**src/rtl/mispredict_recovery_ctrl.sv**
```systemverilog
// Branch-mispredict recovery sequencer: flush, restore rename map,
// rebuild freelist, drain in-flight FUs, then redirect fetch.
module mispredict_recovery_ctrl #(
    parameter int N          = 4,
    parameter int ARCH_COUNT = 32,
    parameter int COPY_W     = 4,
    parameter int DRAIN_MAX  = 15,
    parameter int ROB_IDX_W  = 6,
    parameter int ADDR_W     = 32
) (
    input  logic                          clock,
    input  logic                          reset,
    input  logic                          mispredict,
    input  logic [ROB_IDX_W-1:0]          rob_mispred_idx,
    input  logic [ADDR_W-1:0]             redirect_target,
    input  logic                          fu_busy,
    output logic                          flush_o,
    output logic [ROB_IDX_W-1:0]          flush_idx_o,
    output logic                          map_copy_en,
    output logic [$clog2(ARCH_COUNT)-1:0] map_copy_base,
    output logic                          freelist_restore,
    output logic                          stall_o,
    output logic                          redirect_valid,
    output logic [ADDR_W-1:0]             redirect_pc,
    output logic                          drain_timeout_dbg,
    output logic [15:0]                   recover_count_dbg
);

    localparam int GROUPS = ARCH_COUNT / COPY_W;
    localparam int CW     = (GROUPS > 1) ? $clog2(GROUPS) : 1;
    localparam int BW     = $clog2(ARCH_COUNT);
    localparam int DW     = (DRAIN_MAX > 1) ? $clog2(DRAIN_MAX) : 1;

    localparam logic [CW-1:0] LAST_GRP  = CW'(GROUPS - 1);
    localparam logic [DW-1:0] DRAIN_END = DW'(DRAIN_MAX - 1);

    if ((ARCH_COUNT % COPY_W) != 0) begin : g_copy_chk
        $error("ARCH_COUNT must be a multiple of COPY_W");
    end
    if ($clog2(N + 1) > 16) begin : g_cnt_chk
        $error("recover_count_dbg too narrow for retire width");
    end

    typedef enum logic [2:0] {
        IDLE     = 3'd0,
        FLUSH    = 3'd1,
        RESTORE  = 3'd2,
        DRAIN    = 3'd3,
        REDIRECT = 3'd4
    } state_t;

    state_t                state;
    state_t                state_nx;
    logic [CW-1:0]         copy_ctr;
    logic [DW-1:0]         drain_ctr;
    logic [ROB_IDX_W-1:0]  idx_q;
    logic [ADDR_W-1:0]     pc_q;
    logic                  last_grp;
    logic                  drain_expire;
    logic                  accept;

    assign last_grp     = (copy_ctr == LAST_GRP);
    assign drain_expire = (drain_ctr == DRAIN_END);
    assign accept       = (state == IDLE) && mispredict;

    // State register
    always_ff @(posedge clock or negedge reset) begin
        if (!reset) begin
            state <= IDLE;
        end else begin
            state <= state_nx;
        end
    end

    // Next-state and outputs, decoded from registered state only
    always_comb begin
        state_nx         = state;
        flush_o          = 1'b0;
        flush_idx_o      = '0;
        map_copy_en      = 1'b0;
        map_copy_base    = '0;
        freelist_restore = 1'b0;
        redirect_valid   = 1'b0;
        redirect_pc      = '0;
        stall_o          = (state != IDLE);
        unique case (state)
            IDLE: begin
                if (mispredict) state_nx = FLUSH;
            end
            FLUSH: begin
                flush_o     = 1'b1;
                flush_idx_o = idx_q;
                state_nx    = RESTORE;
            end
            RESTORE: begin
                map_copy_en   = 1'b1;
                map_copy_base = BW'(copy_ctr) * BW'(COPY_W);
                if (last_grp) begin
                    freelist_restore = 1'b1;
                    state_nx         = DRAIN;
                end
            end
            DRAIN: begin
                if (!fu_busy || drain_expire) state_nx = REDIRECT;
            end
            REDIRECT: begin
                redirect_valid = 1'b1;
                redirect_pc    = pc_q;
                state_nx       = IDLE;
            end
            default: state_nx = IDLE;
        endcase
    end

    // Capture the branch index and target only when a recovery starts
    always_ff @(posedge clock or negedge reset) begin
        if (!reset) begin
            idx_q <= '0;
            pc_q  <= '0;
        end else if (accept) begin
            idx_q <= rob_mispred_idx;
            pc_q  <= redirect_target;
        end
    end

    // Map-copy group counter, holds at the last group
    always_ff @(posedge clock or negedge reset) begin
        if (!reset) begin
            copy_ctr <= '0;
        end else if (state == FLUSH) begin
            copy_ctr <= '0;
        end else if (state == RESTORE && !last_grp) begin
            copy_ctr <= copy_ctr + 1'b1;
        end
    end

    // Drain cycle counter, cleared on the way into DRAIN
    always_ff @(posedge clock or negedge reset) begin
        if (!reset) begin
            drain_ctr <= '0;
        end else if (state == RESTORE) begin
            drain_ctr <= '0;
        end else if (state == DRAIN && fu_busy && !drain_expire) begin
            drain_ctr <= drain_ctr + 1'b1;
        end
    end

    // Debug: sticky drain timeout and completed-recovery count
    always_ff @(posedge clock or negedge reset) begin
        if (!reset) begin
            drain_timeout_dbg <= 1'b0;
            recover_count_dbg <= '0;
        end else begin
            if (state == DRAIN && fu_busy && drain_expire) begin
                drain_timeout_dbg <= 1'b1;
            end
            if (state == REDIRECT) begin
                recover_count_dbg <= recover_count_dbg + 16'd1;
            end
        end
    end

endmodule
```
**config.mk**
```make
export PLATFORM = ihp-sg13g2
export DESIGN_NAME = mispredict_recovery_ctrl
export DESIGN_NICKNAME = d
export VERILOG_FILES = /design/src/rtl/mispredict_recovery_ctrl.sv
export SDC_FILE = /design/constraint.sdc
export NUM_CORES = 1
export LEC_CHECK = 0
export BUFFER_PORTS_ARGS = -buffer_cell sg13g2_buf_2
export CORE_ASPECT_RATIO = 1.25
export CORE_MARGIN = 20
export CORE_UTILIZATION = 41
export CTS_CLUSTER_SIZE = 6
export DETAILED_ROUTE_END_ITERATION = 12
export PLACE_DENSITY = 0.68
export SETUP_SLACK_MARGIN = 0.05
export SLEW_MARGIN = 30
export SYNTH_ARGS = -nofsm -noshare
export SYNTH_HDL_FRONTEND = slang
export SYNTH_SLANG_ARGS = --single-unit
export TNS_END_PERCENT = 10
```
**constraint.sdc**
```tcl
create_clock -name clock -period 1.7 [get_ports clock]
set_clock_uncertainty 0.15 [all_clocks]
set_input_delay 0.255 -clock clock [delete_from_list [all_inputs] [get_ports clock]]
set_output_delay 0.255 -clock clock [all_outputs]
set_load 0.02 [all_outputs]
```
# --- Word level (Yosys, flattened, before mapping) ---
# Index checks and enable logic that the tools add are counted.
classes:
  addsub: 3
  bitwise: 0
  n_reduce_logical: 14
  n_shift: 0
  eq_ne: 9
  n_div: 0
  multipliers: 0
  magnitude_cmp: 0
  n_mux: 16
ops:
  columns: ["operator", "n"]
  rows:
  - ["32-bit two-way mux", 1]
  - ["16-bit by 1-bit adder with 16-bit output (second input constant)", 1]
  - ["3-bit two-way mux", 5]
  - ["3-bit case mux with 4 select lines", 1]
  - ["4-bit two-way mux", 2]
  - ["3-bit by 2-bit == test with 1-bit output (second input constant)", 2]
  - ["3-bit == test (second input constant)", 2]
  - ["6-bit two-way mux", 1]
  - ["2-bit inequality test (second input constant)", 3]
  - ["1-bit logical AND", 5]
  - ["1-bit two-way mux", 5]
  - ["5-bit two-way mux", 1]
  - ["4-bit by 1-bit adder with 4-bit output (second input constant)", 1]
  - ["4-bit == test (second input constant)", 1]
  - ["2-bit nonzero test", 2]
  - ["3-bit by 1-bit adder with 3-bit output (second input constant)", 1]
  - ["3-bit by 1-bit == test with 1-bit output (second input constant)", 1]
  - ["1-bit zero test", 3]
  - ["3-bit zero test", 1]
  - ["3-bit AND reduction", 1]
  - ["3-bit nonzero test", 1]
  - ["1-bit logical OR", 1]
word_totals:
  in_bits: 42
  memories: 0
  rom_bits: 0
  register_bits: 65
  out_inout_bits: 65
  ram_bits: 0
  wordCells: 49
  latchBits: 0

# --- Depth between registers and ports, before layout ---
# Gate-level depths: netlist of run 1.
depth:
  word_depth: 5
  mapped_depth: 6

# --- Worst setup path before layout of run 1 ---
# OpenSTA, ideal clock, no wires.
synth_timing:
  path_type: "reg-to-output"
  startpoint: "register state[1]"
  endpoint: "output redirect_pc[10]"
  arrival_ps: 896
  n_path_buf: 3
  path_stages_with_launch: 7
  setup_slack_ps: 399
  cell_sequence: "dfrbpq_1 > buf_8 > or2_2 > nor2_1 > buf_2 > buf_1 > and2_1"
synth_via:
  elab_chain_len: 2
synth_rtl:
  columns: ["element", "line_no", "rtl"]
  rows:
  - ["start: declaration", "52", "state_t state;"]
  - ["start signal: assignment", "71", "state <= state_nx;"]
  - ["3-bit == test", "86", "unique case (state)"]
  - ["32-bit two-way mux", "86", null]
  - ["end: declaration", "24", "output logic [ADDR_W-1:0] redirect_pc,"]
# Every way passes these cells.

# --- Worst setup path after layout of run 1 ---
layout_timing:
  startpoint: "register state[0]"
  endpoint: "output redirect_pc[2]"
# Same word-level chain as after synthesis.

==> results.yml, run 1 <==
setup_path:
  end_kind: "primary output"
  cp_data_required_time_ns: 1.29
  arrival_ns: 1.16
  path_class: "flop to primary output"
  crit_fanout: 8
  cp-start-kind: "flop"
  rr_worst_depth: 7
drt:
  via_count: 2301
  drtPass1Iterations: 4
  drc: 0
  drtIter0Drc: 87
  routed_wl_um: 11100
  detail-route-antenna-nets: 0
  vias_per_cell: 5.15
  wl_per_cell_um: 24.9
sta:
  drv_fanout: 1
  period_share_pct: 92.1
  slew_violations: 0
  worst_slack_ns: 0.134
  min_period_ns: 1.57
  tightest_slew_ns: 0.323
  setup_viol: 0
  max_freq_mhz: 638
  relSlewSlack_pct: 87.1
  tns_ns: 0
  rsz0062_at_grt: "true"
  hold_violations: 0
cts:
  cts_buffers: 17
  cts_tree: "done"
  htree_levels: 4
  cts.sinks: 65
  clkTransAtPathRegs_ns: 0.03
  cts_buffer_depth: 2
  clock_latency_ns: 0.33
  cts_root_buffer: "buf_4"
floorplanning:
  die_h_um: 167
  core_area_sq_um: 12300
  die_width_um: 142
  dieArea_sq_um: 23700
  ioPinCount: 107
  row_count: 32
  start_util_pct: 43.3
  nWellTaps: 0
global_routing:
  busiest_layer: "Metal2"
  grtUsagemetal3_pct: 10.6
  grt_pass1_wl_um: 17000
  track_usage_pct: 6.67
  use_metal2_pct: 16.8
  grt_max_degree: 17
  first_global_vias: 2482
  antenna_found_initial: 0
  grt_overflow: 0
  use_metal4_pct: 0
synthesis:
  ys_seq_elements: 65
  syn_avg_cell_area_sq_um: 21.2
  netlist_area_sq_um: 5300
  synth_seq_area_share_pct: 60.1
  yosysWarnings: 1
  synth_cells: 250
  synth_cell_type_count: 26
placement:
  place_congestion: 0.566
  io_buffer_count: 104
  place_ws_ns: 0.261
  placedInstanceArea_sq_um: 6390
  hpwlAfterDp_um: 8180
layout:
  diodes: 0
  final_cell_area_sq_um: 7560
  nNetsFinal: 476
  area_growth_pct: 42.6
  fillers: 609
  drive_gt1_share_pct: 31.1
  multi_input_area_sq_um: 1920
  seq_area_sq_um: 3190
power_and_ir_drop:
  leakagePower_nw: 358
  ir_drop_mv: 6.78
  p_per_area_nw_per_um2: 705
min_path:
  hold_depth: 5
  min-delay-path-class: "input pin to flop"
outcome:
  failed_checks: "fanout limit"
  status: "finished with violations"
run:
  maxCapViolCount: 0
==> cells in the mapped netlist <==
cell type	instances	share of area (%)
dfrbpq_1	65	60
and2_1	45	7.7
mux2_1	38	13
xnor2_1	16	4.4
inv_1	13	1.3
nand3_1	10	1.7
nor2_1	8	1.1
nand2_1	7	0.96
nand4_1	7	1.4
nor3_1	7	1.2
buf_1	6	0.82
a21oi_1	5	0.86
buf_2	3	0.51
nor4_1	3	0.62
xor2_1	3	0.82
buf_4	2	0.55
o21ai_1	2	0.34
or2_1	2	0.34
a22oi_1	1	0.20
and4_1	1	0.27
buf_8	1	0.45
nand3b_1	1	0.24
nor3_2	1	0.31
nor4_2	1	0.41
or2_2	1	0.21
tielo	1	0.14
==> registers in the layout, indices dropped and copies added (netlist names) <==
register,flops
pc_q,32
recover_count_dbg,16
idx_q,6
drain_ctr,4
copy_ctr,3
state,3
drain_timeout_dbg,1
==> cells in the final DEF, fill, tap and decap left out <==
cell	n
buf_2	113
dfrbpq_1	63
and2_1	45
dlygate4sd3_1	40
mux2_1	38
inv_1	28
buf_1	20
buf_8	19
xnor2_1	16
nand3_1	10
nor2_1	7
nand2_1	7
nor3_1	7
nand4_1	7
a21oi_1	5
xor2_1	3
nor4_1	3
o21ai_1	2
or2_1	2
tielo	2
dfrbpq_2	2
or2_2	1
nor2_2	1
nor3_2	1
nor4_2	1
nand3b_1	1
a22oi_1	1
and4_1	1
buf_4	1
==> final timing paths <==
| kind | from | slack (ns) | end |
|---|---|---|---|
| setup / recovery | state[0] | 0.13 | redirect_pc[2] |
| hold / removal | mispredict | 0.08 | state[0] |
| setup reg to reg | state[1] | 0.32 | pc_q[22] |
| hold reg to reg | recover_count_dbg[15] | 0.13 | recover_count_dbg[15] |
| max in group asynchronous | reset | 0.58 | recover_count_dbg[8] |
| min in group asynchronous | reset | 0.38 | pc_q[25] |
==> metrics by stage <==
step | std cells | hold slack [ns] | util (%) | power [mW]
after floorplan | 251 | 0.123 | - | 3.76
after global placement | 371 | 0.121 | 52.2 | 4.09
after detailed placement | 371 | 0.124 | 52.2 | 4.11
after CTS | 444 | 0.0798 | 61.5 | 5.36
after global routing | 447 | 0.101 | 61.7 | 5.59
final | 447 | 0.0794 | 61.7 | 5.33
==> where the power goes <==
part           switching [mW]  internal [mW]
clock network           0.438          0.734
logic                   0.486          0.628
registers               0.211           2.83
total                    1.13           4.19
==> worst max-delay path, cell delays in order, from the launching register on <==
cell	delay, ns
dfrbpq_2	0.20
or2_2	0.14
nor2_2	0.08
buf_8	0.10
buf_2	0.11
and2_1	0.10
buf_2	0.10
==> repair_timing <==
action | 4_1_cts | 5_1_grt
gates resized for setup | 2 | 3
setup endpoints to repair | 33 | 20
hold endpoints to repair | 42 | 0
setup buffers | 1 | 3
hold buffers | 40 | 0
pin swaps | 1 | 3
==> kinds of logic (layout without fill, tap and decap cells) <==
group           after synthesis  in the layout  synth area share (%)
mux                          38             38                  13.0
compound gates                8              8                  1.40
buf+inv                      25            221                  3.66
other cells                   1              2                 0.137
simple gates                 94             94                  16.5
flops                        65             65                  60.1
xor+xnor                     19             19                  5.20
==> routing by layer <==
metal / up-vias / routed length [um]
Metal1: 1265 / -
Metal2: 1014 / 6120
Metal3: 22 / 4880
Metal4: 0 / 112
Metal5: - / 0
==> area by class of cell <==
| type | count | share of cell area (%) |
|---|---|---|
| multi-input combinational | 159 | 25.4 |
| tie | 2 | 0.192 |
| timing repair buffer | 176 | 25.1 |
| clock buffer | 17 | 5.18 |
| inverter | 13 | 0.936 |
| sequential | 65 | 42.2 |
| clock inverter | 15 | 1.08 |
Power figures use the tool's default switching activity.
==> run 2: changes to the inputs <==
- SETUP_SLACK_MARGIN: 0.05 -> 0.4
==> run 2 against run 1 <==
  * Utilization rose by 2.4 points
  * Global-route usage rose by 0.30 points
  * Non-clock buffer count rose by 21
  * Critical endpoint is now redirect_pc[23]
  * Power rose by 2.2%
  * Design area rose by 3.9%
  * The flow still finishes with violations (fanout limit)
  * Sequential power barely moved
  * Final cell count rose by 4.7%
  * Maximum frequency fell by 0.86%
  * Largest power group unchanged
  * First-iteration DRC count rose by 13%
  * Highest routed layer unchanged
  * Flip-flop and latch count did not move
  * Sequential share of layout area fell by 1.6 points
==> results.yml, run 2 (same netlist as run 1, synthesis figures left out) <==
outcome:
  status: "finished with violations"
  failed_checks: "fanout limit"
layout:
  largest_register: "pc_q"
  final_cells: 468
  area_growth_pct: 48.2
  nNetsFinal: 497
  diodes: 0
  final_cell_area_sq_um: 7860
  largest_reg_flops: 32
  drive_gt1_share_pct: 31.6
  final_cell_mix: "buf_2 (111), dfrbpq_1 (62), and2_1 (44)"
  mostFrequentLayoutCell: "buf_2"
  fillers: 597
  reg.largest.list: "pc_q x32, recover_count_dbg x16, idx_q x6"
cts:
  cts_buffer_depth: 2
  cts_root_buffer: "buf_4"
  cts.sinks: 65
  cts_buffers: 17
  clkTransAtPathRegs_ns: 0.03
  clock_latency_ns: 0.33
  htree_levels: 4
  cts_tree: "done"
global_routing:
  use_metal2_pct: 18.1
  track_usage_pct: 6.97
  grt_pass1_wl_um: 17800
  antenna_found_initial: 0
  busiest_layer: "Metal2"
  first_global_vias: 2550
  grtUsagemetal3_pct: 10.6
  grt_overflow: 0
  use_metal4_pct: 0
  grt_max_degree: 17
placement:
  place_congestion: 0.566
  hpwlAfterDp_um: 8180
  io_buffer_count: 104
  numPlacedInstances: 371
  placedInstanceArea_sq_um: 6390
power_and_ir_drop:
  p_per_area_nw_per_um2: 693
  leakagePower_nw: 345
  ir_drop_mv: 12.7
drt:
  drtIter0Drc: 98
  routed_wl_um: 11900
  vias_per_cell: 5.25
  wl_per_cell_um: 25.4
  drtPass1Iterations: 4
  drc: 0
  via_count: 2457
  detail-route-antenna-nets: 0
sta:
  setup_viol: 0
  drv_fanout: 1
  slew_violations: 0
  period_share_pct: 92.9
  rsz0062_at_grt: "true"
  tns_ns: 0
  tightest_slew_ns: 0.323
  min_period_ns: 1.58
  max_freq_mhz: 633
  relSlewSlack_pct: 87.1
  hold_violations: 0
min_path:
  min-delay-path-class: "input pin to flop"
floorplanning:
  core_area_sq_um: 12300
  die_width_um: 142
  start_util_pct: 43.3
  ioPinCount: 107
  dieArea_sq_um: 23700
  nWellTaps: 0
  die_h_um: 167
  row_count: 32
setup_path:
  crit_fanout: 8
  cp-start-kind: "flop"
  end_kind: "primary output"
  arrival_ns: 1.17
  cp_data_required_time_ns: 1.29
  path_class: "flop to primary output"
run:
  maxCapViolCount: 0
run 2: cell count changes in the layout (fill, tap and decap cells not counted), sizes merged:
cell,delta
buf,+21
run 2: per-layer routing:
layer / routed length (um) / vias to the layer above
Metal5: 0 / -
Metal4: 370 / 0
Metal3: 4980 / 52
Metal1: - / 1305
Metal2: 6560 / 1100
run 2: critical path, cell delays in order (launching register included):
cell      delay (ns)
dfrbpq_2        0.19
or2_2           0.14
nor2_2          0.06
buf_2           0.09
buf_8           0.09
buf_8           0.08
and2_1          0.09
buf_2           0.10
run 2: where the power goes:
| part | total, mW | internal, mW | switching (mW) |
|---|---|---|---|
| clock | 1.18 | 0.734 | 0.441 |
| combinational | 1.22 | 0.696 | 0.529 |
| sequential | 3.05 | 2.83 | 0.212 |
| total | 5.45 | 4.26 | 1.18 |
run 2: layout make-up:
class,count,area [sq um],share of cell area [%]
Timing Repair Buffer,197,2190,27.8
Clock buffer,17,392,4.99
Tie cell,2,14.5,0.185
Multi-Input combinational cell,159,1920,24.4
Inverter,13,72.6,0.924
Clock inverter,15,81.6,1.04
Sequential cell,65,3190,40.6
run 2: per-stage QoR:
stage	total power, mW	hold WS [ns]	setup WS [ns]	util (%)
3_5_place_dp	4.11	0.124	0.261	52.2
3_3_place_gp	4.09	0.121	0.302	52.2
2_1_floorplan	3.76	0.123	0.399	-
4_1_cts	5.41	0.0798	0.154	62.9
6_report	5.45	0.0796	0.120	64.1
5_1_grt	5.70	0.101	0.0542	64.1
run 2: worst paths after layout:
kind                                       startpoint                    end  slack, ns  cells past startpoint
worst max-delay path                         state[0]        redirect_pc[23]       0.12                      7
worst min-delay path                       mispredict               state[0]       0.08                      5
worst max register to register               state[0]   recover_count_dbg[4]       0.12                     14
worst min register to register  recover_count_dbg[15]  recover_count_dbg[15]       0.13                      1
max in group asynchronous                       reset   recover_count_dbg[8]       0.57                      4
min in group asynchronous                       reset               pc_q[25]       0.39                      2
run 2: repair_timing:
item / in CTS / in global routing
setup buffers: 16 / 9
resized for setup: 10 / 14
endpoints found under the hold margin: 42 / 0
endpoints found under the setup margin: 81 / 94
hold buffers: 40 / 0
pin swaps: 6 / 5
